==> src/rtl/ip_recv_v2.sv <==
// ---------------------------------------------------------------------------
// ip_recv_v2 -- IPv4 header parser for the Ethernet receive path.
//
// Takes the IP datagram one byte per clock from the MAC receive stage and
// checks the header: version, IHL, total length, fragmentation, protocol and
// destination address. When a header is accepted, the addressing and length
// fields are committed and 'active' marks exactly the payload bytes for the
// downstream ICMP/UDP receivers.
//
// Ports:
//   clock        in   system clock
//   reset        in   asynchronous active-high reset
//   rx_enable    in   high while datagram bytes stream, low between frames
//   data[7:0]    in   datagram byte, valid when rx_enable=1
//   broadcast    in   frame carried the MAC broadcast address (frame-stable)
//   local_ip     in   own IPv4 address
//   subnet_mask  in   own netmask
//   active       out  current data byte is payload (combinational)
//   is_icmp      out  committed protocol == 1
//   is_udp       out  committed protocol == 17
//   is_igmp      out  committed protocol == 2 (0 unless ACCEPT_IGMP)
//   remote_ip    out  committed source address
//   to_ip        out  committed destination address
//   payload_len  out  committed total_length - header_len
//   hdr_error    out  one-cycle pulse on malformed-header rejection
//
// Optional build macro:
//   IP_RX_CSUM_EN  verify the header ones-complement checksum at header end
//                  (a mismatch rejects with hdr_error and no commit).
// ---------------------------------------------------------------------------
module ip_recv_v2 #(
    parameter int LEN_W        = 11,
    parameter bit ACCEPT_MCAST = 1'b0,
    parameter bit ACCEPT_IGMP  = 1'b0,
    parameter bit ALLOW_FRAG   = 1'b0
) (
    input  logic             clock,
    input  logic             reset,
    input  logic             rx_enable,
    input  logic [7:0]       data,
    input  logic             broadcast,
    input  logic [31:0]      local_ip,
    input  logic [31:0]      subnet_mask,
    output logic             active,
    output logic             is_icmp,
    output logic             is_udp,
    output logic             is_igmp,
    output logic [31:0]      remote_ip,
    output logic [31:0]      to_ip,
    output logic [LEN_W-1:0] payload_len,
    output logic             hdr_error
);

    typedef enum logic [1:0] {IDLE, HEADER, PAYLOAD, DONE} state_t;

    state_t           state_q;
    logic [LEN_W-1:0] byte_no_q;   // number of datagram bytes already consumed
    logic [LEN_W-1:0] tot_len_q;
    logic [5:0]       hdr_len_q;
    logic [7:0]       tl_hi_q;
    logic [7:0]       proto_q;
    logic [31:0]      src_q;
    logic [31:0]      dst_q;

    logic             is_icmp_q, is_udp_q, is_igmp_q, hdr_error_q;
    logic [31:0]      remote_ip_q, to_ip_q;
    logic [LEN_W-1:0] payload_len_q;

    // Combinational views of the byte currently on 'data'.
    logic [LEN_W-1:0] byte_no_d;   // 1-based number of the current byte
    logic [LEN_W-1:0] hdr_len_d;
    logic [15:0]      tot_len16_d;
    logic [31:0]      dst_d;
    logic             tl_too_big_d;
    logic             proto_ok_d;
    logic             dst_ok_d;
    logic             at_hdr_end_d;
    logic             csum_ok_d;

`ifdef IP_RX_CSUM_EN
    logic [15:0] csum_q;
    logic [7:0]  csum_hi_q;
    logic [15:0] csum_d;

    // Ones-complement add with end-around carry; a single fold suffices
    // because 0xFFFF + 0xFFFF folds to 0xFFFF without a second carry.
    function automatic logic [15:0] csum_add(input logic [15:0] a, input logic [15:0] b);
        logic [16:0] s;
        s = {1'b0, a} + {1'b0, b};
        return s[15:0] + {15'd0, s[16]};
    endfunction

    // The last header word completes on an even byte, so csum_d already
    // includes it when the header-end decision is taken.
    always_comb begin
        csum_d    = csum_add(csum_q, {csum_hi_q, data});
        csum_ok_d = (csum_d == 16'hFFFF);
    end
`else
    assign csum_ok_d = 1'b1;
`endif

    always_comb begin
        byte_no_d    = byte_no_q + LEN_W'(1);
        hdr_len_d    = LEN_W'(hdr_len_q);
        tot_len16_d  = {tl_hi_q, data};
        dst_d        = {dst_q[23:0], data};
        tl_too_big_d = ((32'(tot_len16_d) >> LEN_W) != 32'd0);
        proto_ok_d   = (data == 8'd1) || (data == 8'd17) ||
                       (ACCEPT_IGMP && (data == 8'd2));
        if (broadcast) begin
            // Limited broadcast, our own address, or our directed broadcast.
            dst_ok_d = (dst_d == 32'hFFFF_FFFF) || (dst_d == local_ip) ||
                       (((dst_d & subnet_mask) == (local_ip & subnet_mask)) &&
                        ((dst_d | subnet_mask) == 32'hFFFF_FFFF));
        end else begin
            dst_ok_d = (dst_d[31:28] != 4'hE) || ACCEPT_MCAST;
        end
        at_hdr_end_d = (byte_no_d == hdr_len_d);
    end

    assign active      = rx_enable && (state_q == PAYLOAD);
    assign is_icmp     = is_icmp_q;
    assign is_udp      = is_udp_q;
    assign is_igmp     = is_igmp_q;
    assign remote_ip   = remote_ip_q;
    assign to_ip       = to_ip_q;
    assign payload_len = payload_len_q;
    assign hdr_error   = hdr_error_q;

    always_ff @(posedge clock or posedge reset) begin
        if (reset) begin
            state_q       <= IDLE;
            byte_no_q     <= '0;
            tot_len_q     <= '0;
            hdr_len_q     <= '0;
            tl_hi_q       <= '0;
            proto_q       <= '0;
            src_q         <= '0;
            dst_q         <= '0;
            is_icmp_q     <= 1'b0;
            is_udp_q      <= 1'b0;
            is_igmp_q     <= 1'b0;
            hdr_error_q   <= 1'b0;
            remote_ip_q   <= '0;
            to_ip_q       <= '0;
            payload_len_q <= '0;
`ifdef IP_RX_CSUM_EN
            csum_q        <= '0;
            csum_hi_q     <= '0;
`endif
        end else begin
            hdr_error_q <= 1'b0;
            if (!rx_enable) begin
                state_q   <= IDLE;
                byte_no_q <= '0;
            end else begin
                case (state_q)
                    IDLE: begin
                        // First datagram byte: version / IHL.
                        byte_no_q <= LEN_W'(1);
`ifdef IP_RX_CSUM_EN
                        csum_q    <= '0;
                        csum_hi_q <= data;
`endif
                        if (data[7:4] != 4'd4) begin
                            state_q <= DONE;
                        end else if (data[3:0] < 4'd5) begin
                            state_q     <= DONE;
                            hdr_error_q <= 1'b1;
                        end else begin
                            hdr_len_q <= {data[3:0], 2'b00};
                            state_q   <= HEADER;
                        end
                    end

                    HEADER: begin
                        byte_no_q <= byte_no_d;
`ifdef IP_RX_CSUM_EN
                        if (byte_no_d[0]) csum_hi_q <= data;
                        else              csum_q    <= csum_d;
`endif
                        if (byte_no_d == LEN_W'(3)) tl_hi_q <= data;
                        if (byte_no_d == LEN_W'(4)) begin
                            tot_len_q <= LEN_W'(tot_len16_d);
                            if (tl_too_big_d) begin
                                state_q     <= DONE;
                                hdr_error_q <= 1'b1;
                            end
                        end
                        if ((byte_no_d == LEN_W'(5)) && (tot_len_q < hdr_len_d)) begin
                            state_q     <= DONE;
                            hdr_error_q <= 1'b1;
                        end
                        // Byte 7 holds MF (bit 5) and offset[12:8]; byte 8 offset[7:0].
                        if (!ALLOW_FRAG && (byte_no_d == LEN_W'(7)) &&
                            (data[5] || (data[4:0] != 5'd0)))
                            state_q <= DONE;
                        if (!ALLOW_FRAG && (byte_no_d == LEN_W'(8)) && (data != 8'd0))
                            state_q <= DONE;
                        if (byte_no_d == LEN_W'(10)) begin
                            proto_q <= data;
                            if (!proto_ok_d) state_q <= DONE;
                        end
                        if ((byte_no_d >= LEN_W'(13)) && (byte_no_d <= LEN_W'(16)))
                            src_q <= {src_q[23:0], data};
                        if ((byte_no_d >= LEN_W'(17)) && (byte_no_d <= LEN_W'(20)))
                            dst_q <= dst_d;

                        // Header end is never before byte 20, so a destination
                        // reject on byte 20 must pre-empt the commit.
                        if ((byte_no_d == LEN_W'(20)) && !dst_ok_d) begin
                            state_q <= DONE;
                        end else if (at_hdr_end_d) begin
                            if (!csum_ok_d) begin
                                state_q     <= DONE;
                                hdr_error_q <= 1'b1;
                            end else begin
                                remote_ip_q   <= src_q;
                                to_ip_q       <= (byte_no_d == LEN_W'(20)) ? dst_d : dst_q;
                                is_icmp_q     <= (proto_q == 8'd1);
                                is_udp_q      <= (proto_q == 8'd17);
                                is_igmp_q     <= ACCEPT_IGMP && (proto_q == 8'd2);
                                payload_len_q <= tot_len_q - hdr_len_d;
                                state_q       <= (tot_len_q == hdr_len_d) ? DONE : PAYLOAD;
                            end
                        end
                    end

                    PAYLOAD: begin
                        byte_no_q <= byte_no_d;
                        if (byte_no_d == tot_len_q) state_q <= DONE;
                    end

                    DONE: begin
                        // Swallow the rest of the frame (padding, CRC).
                    end

                    default: state_q <= IDLE;
                endcase
            end
        end
    end

endmodule
==> config.mk <==
export PLATFORM = asap7
export DESIGN_NAME = ip_recv_v2
export DESIGN_NICKNAME = d
export VERILOG_FILES = /design/src/rtl/ip_recv_v2.sv
export SDC_FILE = /design/constraint.sdc
export NUM_CORES = 1
export LEC_CHECK = 0
export BUFFER_PORTS_ARGS = -buffer_cell BUFx3_ASAP7_75t_R
export CORE_ASPECT_RATIO = 1.1
export CORE_MARGIN = 2
export CORE_UTILIZATION = 50
export CORNER = TC
export DETAILED_ROUTE_END_ITERATION = 7
export GPL_TIMING_DRIVEN = 0
export PLACE_DENSITY = 0.72
export SYNTH_ARGS = -nofsm -noshare
export SYNTH_HDL_FRONTEND = slang
export SYNTH_SLANG_ARGS = --single-unit
==> constraint.sdc <==
# times in ps, capacitances in fF
create_clock -name clock -period 1490 [get_ports clock]
set_input_delay 74.5 -clock clock [delete_from_list [all_inputs] [get_ports clock]]
set_output_delay 74.5 -clock clock [all_outputs]
set_load 5 [all_outputs]
==> results of run 1 <==
## placed cells by master (no fill, tap or decap), drive strengths merged, types with 20 or more instances in the layout
cell type  instances
AND3              27
INV              174
OR4               26
AND2              21
AO22              23
AO21              52
NAND2            150
BUF              264
OR3               20
XNOR2             50
TIEHI            186
AOI21             25
OA21             183
DFFASRHQN        186
## power by group
group / switching [mW] / total, mW / internal, mW
sequential: 0.00712 / 0.124 / 0.117
combinational: 0.0334 / 0.0666 / 0.0331
clock: 0.0601 / 0.121 / 0.0610
total: 0.101 / 0.312 / 0.211
## critical path, delay by kind of cell (launching register included)
| family | cells | cell delay, ps |
|---|---|---|
| AND/OR/NAND/NOR | 4 | 199 |
| buffers and inverters | 4 | 106 |
| AO/OA/AOI/OAI | 3 | 83 |
| flip-flops | 1 | 63 |
## final cells by class
cell class	instances	area share [%]
timing repair buffer	157	7.719
clock buffer	21	2.118
sequential	186	36.85
tap	136	2.073
buffer	86	3.795
inverter	167	3.840
clock inverter	11	1.074
multi-input combinational	687	38.26
tie	187	4.275
## what timing repair did
action / 4_1_cts / 5_1_grt
endpoints found under the setup margin: 0 / 0
endpoints found under the hold margin: 0 / 2
hold buffers: 0 / 1
## cell usage after synthesis, drive strengths merged, types with 2 or more instances
cell / count / area, µm²
INV: 167 / 7.305
OR4: 26 / 2.654
OR5: 9 / 1.050
AO32: 2 / 0.2333
OAI22: 15 / 2.187
AND2: 21 / 1.837
AO221: 7 / 1.021
XNOR2: 50 / 8.019
AOI21: 25 / 2.916
NOR2: 14 / 1.225
XOR2: 16 / 2.566
NOR3: 2 / 0.3208
NAND3: 2 / 0.3208
OAI21: 7 / 0.8165
DFFASRHQN: 186 / 70.51
AND3: 27 / 2.362
OA22: 2 / 0.2916
OA211: 4 / 0.4666
OR3: 20 / 1.750
AO21: 52 / 4.549
OA21: 183 / 18.68
AND4: 12 / 1.225
AND5: 6 / 0.6998
NAND2: 150 / 13.18
FA: 2 / 0.4082
AO22: 23 / 3.018
BUF: 86 / 7.261
OR2: 4 / 0.3499
## through the flow
| step | utilization (%) | std cells |
|---|---|---|
| after global routing | 61.66 | 1638 |
| after detailed placement | 59.67 | 1605 |
| final | 61.66 | 1638 |
| after floorplan | - | 1313 |
| after CTS | 61.64 | 1637 |
| after global placement | 59.23 | 1602 |
## worst paths after layout
kind | endpoint | slack [ps] | depth (start not counted) | start
worst min-delay path | to_ip[24] | 15 | 3 | reset
worst max-delay path | payload_len[4] | 1008 | 11 | byte_no_q[4]
min in group clock | byte_no_q[8] | 16 | 2 | rx_enable
max in group asynchronous | proto_q[2] | 1324 | 5 | reset
worst max register to register | payload_len[4] | 1008 | 11 | byte_no_q[4]
worst min register to register | dst_q[24] | 57 | 1 | dst_q[24]
## logic make-up after synthesis
family	after synthesis	share of synthesized area, %
compound gates	325	22.17
xor+xnor	66	6.684
fa+ha+maj	3	0.3406
buf+inv	253	9.197
flops	186	44.52
other cells	2	0.05524
simple gates	293	17.03
## registers in the layout, indices dropped and copies added (netlist names), 8 cells and up
register / flops
dst_q: 32
remote_ip: 32
src_q: 32
to_ip: 32
byte_no_q: 11
payload_len: 11
tot_len_q: 11
proto_q: 8
tl_hi_q: 8
## layer usage
metal,vias up,wire length (µm)
M2,6336,1399
M6,0,0
M1,4240,-
M7,-,0
M3,796,1855
M4,77,531
M5,0,70
==> impl_results.md, run 1 <==
- Outcome: finished, final reports clean
- Ys async rst share: 100.0%
- Clk pin slew, worst setup/hold paths: between 15 and 20 ps
- Slowest-stage cell, CP: DFFASRHQNx1
- Worst clock skew: ~6.9 ps
- H-tree Lvls: 4
- Final net count: around 1600
- CTS tree: done
- Fmax: just over 2000 MHz
- CTS resizes: 0
- Synthesized flop and latch total: ~190
- Die width: approximately 21 µm
- Grt total ovfl: 0
- Antenna-violating nets left: 0
- Share of cells above drive strength 1: a little under two fifths
- Die Height: around 23 µm
- Slew margin rel.: 59.03%
- Detailed Route WL: between 3000 and 4000 µm
- Avg WL per Cell: approximately 2.4 µm
- Endpoints failing setup: 0
- Worst hold slack: ~15 ps
- Number of diodes: 0
- Sink Count: ~190
- Worst skew pair latency: ~90 ps
- Post-synthesis cell type count: 40
- RSZ-0062 raised after global routing: no
- Area occupied by multi-input gates: 73.21 µm²
- Initial DRC Count: 317
- Setup bufs post-CTS: 0
- Reg area: between 70 and 80 µm²
- Pwr Total: 312.0 µW
- DRT Pass-1 Iters: 4
- CP Launch Type: register
- Post-DP Area: around 190 µm²
- CP max stage delay: 63 ps
- RD Place Congestion: between 0.5 and 0.6
- TNS Setup: 0 ps
- Arrival time worst endpoint: around 550 ps
- Vias in the first global route: 10230
- CORE AREA: about 310 µm²
- First-pass GRT wire length: around 5800 µm
- Dpl hpwl: between 3000 and 4000 µm
- Fill cells: approximately 1700
- Pwr dens: ~1600 nW/µm²
- Min cycle time layout: 482.1 ps
- Most used flip-flop cell after synthesis: DFFASRHQNx1
- Gr usage total: under 10%
- Setup ws final: around 1000 ps
- Mapped Cells: roughly 1100
- Worst Path Required: around 1600 ps
- DRC: 0
- Grt M2 use: a little under a quarter
- Final Cell Area: 191.3 µm²
- Place WS: just over 1000 ps
- GR Layer Usage M4: approximately 4%
- Die area: roughly 480 µm²
- CTS Buf Count: 17
- Site Rows: between 60 and 70
- Worst VDD drop: 744.6 µV
- DR vias/cell: between 6 and 7
- Yosys warns: 1
- Setup CP Type: register to register
- Worst-margin pin slew: about 130 ps
- M3 track demand over resource: about a fifth
- Period utilization: between 30% and 40%
- Most Crowded Layer GR: M2
- Clock Tree Buf Depth: 2
- Area grow syn2layout: 20.82%
- Netlist Area Pre-Place: between 150 and 200 µm²
- Lkg Pwr: between 150 and 200 nW
- Slew Limit Fails: 0
- CP Cell Sequence: BUFx3, OR4x1, OR4x1, OAI22x1, AND4x1, AND4x1, AO221x1, BUFx6f, BUFx12f, BUFx6f, OA21x2
- Root Driver: BUFx4
- Initial Util: 51.03%
- Sequential fraction of the synthesis area: between 40% and 50%
- Max Cap Viol: 0
- DR vias: approximately 11000
- Final Hold Viols: 0
- Worst Hold Class: input pin to async pin
- # IOs: about 160
- CP Capture Type: register
- Port Buffers: 153
- Largest net degree at the start of global routing: 59
- Critical path peak fanout: 10
- Synthesized area per cell: around 0.14 µm²
(Power assumes the default switching activity.)
==> run 2, diff against run 1 <==
--- a/config.mk
+++ b/config.mk
@@ -5,6 +5,7 @@
 export SDC_FILE = /design/constraint.sdc
 export NUM_CORES = 1
 export LEC_CHECK = 0
+export ABC_AREA = 1
 export BUFFER_PORTS_ARGS = -buffer_cell BUFx3_ASAP7_75t_R
 export CORE_ASPECT_RATIO = 1.1
 export CORE_MARGIN = 2
@@ -12,7 +13,7 @@
 export CORNER = TC
 export DETAILED_ROUTE_END_ITERATION = 7
 export GPL_TIMING_DRIVEN = 0
-export PLACE_DENSITY = 0.72
+export PLACE_DENSITY = 0.74
 export SYNTH_ARGS = -nofsm -noshare
 export SYNTH_HDL_FRONTEND = slang
 export SYNTH_SLANG_ARGS = --single-unit
==> constraint.sdc (replaced) <==
# times in ps, capacitances in fF
create_clock -name clock -period 420 [get_ports clock]
set_input_delay 21 -clock clock [delete_from_list [all_inputs] [get_ports clock]]
set_output_delay 21 -clock clock [all_outputs]
set_load 5 [all_outputs]
==> run 2 against run 1 <==
Net effect: non-clock buffer count rose by 60; largest cell class unchanged; largest power group unchanged; clock-buffer cell count up 1; wire length increased by 17%; utilization up 1.1 points; die area rose by 12%; critical path type unchanged; clock skew grew 0.29 ps; maximum frequency grew 15%; sequential share of layout area decreased by 5.4 points; clock power rose to 3.5 times the previous value; via count up 15%.
==> impl_results.md, run 2 <==
- Outcome: finished, final reports clean (unchanged)
- Fmax: 2396 MHz (was 2074 MHz)
- Slew margin rel.: 25.42% (was 59.03%)
- Commonest cells after routing, fill and taps aside: BUFx3, INVx1, OAI21x1, DFFASRHQNx1, TIEHIx1 (was DFFASRHQNx1, TIEHIx1, OA21x2, BUFx3, INVx1)
- Final net count: 1837 (was 1567)
- Initial Util: 51.08% (was 51.03%)
- Setup ws final: 2.576 ps (was 1008 ps)
- Arrival time worst endpoint: 483 ps (was 548 ps)
- Period utilization: 99.39% (was 32.35%)
- Clk pin slew, worst setup/hold paths: 18 ps (was 19 ps)
- Area grow syn2layout: 22.89% (was 20.82%)
- Final Hold Viols: 0 (unchanged)
- Synthesized flop and latch total: 186 (unchanged)
- First-pass GRT wire length: 6772 µm (was 5833 µm)
- Min cycle time layout: 417.4 ps (was 482.1 ps)
- Worst-margin pin slew: 238.6 ps (was 131.1 ps)
- Layout Utilization: 62.77% (was 61.66%)
- Reg2reg end: remote_ip[7] (was payload_len[4])
- DRC: 0 (unchanged)
- Worst clock skew: 7.188 ps (was 6.902 ps)
- RR Startpoint: dst_q[22] (was byte_no_q[4])
- RSZ-0062 raised after global routing: yes (was no)
- Slew Limit Fails: 0 (unchanged)
- Hold Crit Start: data[4]
- Grt total ovfl: 0 (unchanged)
- Root Driver: BUFx4 (unchanged)
- Most used flip-flop cell after synthesis: DFFASRHQNx1 (unchanged)
- Worst Path Required: 485 ps (was 1556 ps)
- Top-count cell post-synth: INVx1 (was DFFASRHQNx1)
- Worst Hold Class: input pin to register (was input pin to async pin)
- Worst hold slack: 3.576 ps (was 14.75 ps)
- # IOs: 156 (unchanged)
- Synthesized area per cell: 0.1366 µm² (was 0.1404 µm²)
- H-tree Lvls: 4 (unchanged)
- Lkg Pwr: 214.6 nW (was 154.1 nW)
- Cells on worst reg2reg path: 16 (was 11)
- Die Height: 24.05 µm (was 22.67 µm)
- Port Buffers: 148 (was 153)
- CTS tree: done (unchanged)
- Critical path peak fanout: 6 (was 10)
- Die width: 22.22 µm (was 20.97 µm)
- DR vias: 13130 (was 11450)
- Worst skew pair latency: 89 ps (was 87 ps)
- Place WS: -48.18 ps (was 1019 ps)
- Setup CP Type: register to register (unchanged)
- Dpl hpwl: 3459 µm (was 3035 µm)
- Clock Tree Buf Depth: 2 (unchanged)
- CP Launch Type: register (unchanged)
- Initial DRC Count: 203 (was 317)
- Most common cell after layout, fill and taps aside: BUFx3
- Top cell type's share of synthesized area: 38.60% (was 44.52%)
- Netlist Area Pre-Place: 182.7 µm² (was 158.4 µm²)
- Site Rows: 73 (was 68)
- Share of cells above drive strength 1: 27.37% (was 37.42%)
- Flop2flop setup slack: 3 ps (was 1008 ps)
- Worst VDD drop: 2778 µV (was 744.6 µV)
- DP Cell Count: 1818 (was 1605)
- Number of diodes: 0 (unchanged)
- Avg WL per Cell: 2.345 µm (was 2.354 µm)
- Vias in the first global route: 11970 (was 10230)
- Max Cap Viol: 0 (unchanged)
- DR vias/cell: 6.844 (was 6.990)
- Ys async rst share: 100.0% (unchanged)
- Antenna-violating nets left: 0 (unchanged)
- Yosys warns: 1 (unchanged)
- Gr usage total: 10.09% (was 9.786%)
- Non-filler cells, final: 1918 (was 1638)
- RD Place Congestion: 0.6046 (was 0.5808)
- Pwr Total: 1.804 mW (was 312.0 µW)
- Sink Count: 186 (unchanged)
- Post-synthesis cell type count: 37 (was 40)
- Sequential fraction of the synthesis area: 38.60% (was 44.52%)
- CTS Buf Count: 17 (unchanged)
- DRT Pass-1 Iters: 4 (unchanged)
- Hold path depth: 3
- Detailed Route WL: 4497 µm (was 3856 µm)
- Die area: 534.4 µm² (was 475.2 µm²)
- CORE AREA: 357.6 µm² (was 310.3 µm²)
- WHS Endpoint: tot_len_q[4]
- Mapped Cells: 1337 (was 1128)
- Pwr dens: 8037 nW/µm² (was 1631 nW/µm²)
- Commonest cells in the netlist: INVx1, NAND2x1, OAI21x1 (was DFFASRHQNx1, OA21x2, INVx1)
- Synth area leader: DFFASRHQNx1 (unchanged)
- Largest net degree at the start of global routing: 74 (was 59)
- Endpoints failing setup: 0 (unchanged)
- CP Capture Type: register (unchanged)
- Synth top area cells: DFFASRHQNx1, OAI21x1, NAND2x1 (was DFFASRHQNx1, OA21x2, NAND2x1)
==> run 2: cell types whose count changed in the layout (fill, tap and decap cells not counted), sizes merged, moves of 14 or more <==
cell,previous run,this run
AND4,12,29
OAI22,15,1
BUF,264,325
INV,174,213
XNOR2,50,28
XOR2,16,49
OA21,183,3
OR3,20,4
NOR2,14,144
OAI21,7,187
NAND3,2,77
AO22,23,0
NAND2,150,194
==> run 2: power by group <==
part	switching (mW)	internal [mW]	total, mW
Sequential	0.0998	0.634	0.734
Clock	0.203	0.218	0.421
Combinational	0.370	0.279	0.649
==> run 2: layer usage <==
layer / routed length (µm) / track usage (%) / vias up
M7: 0 / 0 / -
M6: 5 / 0 / 0
M5: 83 / 2.000 / 4
M4: 591 / 3.535 / 94
M3: 2223 / 20.17 / 941
M2: 1593 / 23.61 / 7200
M1: - / - / 4887
==> run 2: worst max-delay path by stage <==
stage	start	endpoint	slack (ps)	depth (start not counted)
floorplan	byte_no_q[1]	dst_q[24]	3	14
global placement	byte_no_q[1]	is_icmp	-44	14
detailed placement	byte_no_q[1]	is_udp	-48	14
CTS	byte_no_q[0]	to_ip[14]	-1	15
global route	byte_no_q[0]	to_ip[26]	-11	16
finish	dst_q[22]	remote_ip[7]	3	16
==> run 2: cells by family after synthesis <==
family                   Yosys count  share of synthesized area, %
AND/OR/NAND/NOR                  518                         29.12
other                              2                       0.04789
adder cells (fa/ha/maj)            2                        0.2235
AO/OA/AOI/OAI                    261                         15.95
buffers and inverters            291                         9.298
flip-flops                       186                         38.60
XOR/XNOR                          77                         6.760
==> run 2: cell type report <==
class / count / area [µm²]
plain buffers: 83 / 9.871
clock buffers: 22 / 4.199
clock inverters: 10 / 1.385
fillers: 1930 / 133.1
inverters: 205 / 9.258
multi-input cells: 859 / 96.58
flip-flops and latches: 186 / 70.51
well taps: 146 / 4.257
tie cells: 187 / 8.179
repair buffers: 220 / 20.25
==> run 2: worst max-delay path, stage by stage (launching register included) <==
cell	delay, ps
DFFASRHQNx1	55
BUFx2	35
INVx1	31
NOR2x1	22
NOR2x1	17
NAND2x1	14
NOR2x1	15
NAND2x1	15
NOR2x1	15
NAND3x1	20
AOI21x1	19
NOR2x2	26
NOR2x2	25
BUFx6f	26
BUFx12f	22
BUFx12f	20
OAI21x1	11
==> run 2: through the flow <==
step	setup TNS, ps	cell area [µm²]
after floorplan	0	190.8
after global placement	-4788	208.0
after detailed placement	-5348	208.9
after CTS	-5.049	221.4
after global routing	-1096	224.5
final	0	224.5
==> run 2: repair_timing <==
action | in CTS | in global routing
endpoints found under the hold margin | 85 | 1
endpoints found under the setup margin | 165 | 159
pin swaps | 19 | 23
setup buffers | 26 | 12
cloned | 3 | 2
hold buffers | 27 | 1
resized for setup | 46 | 54
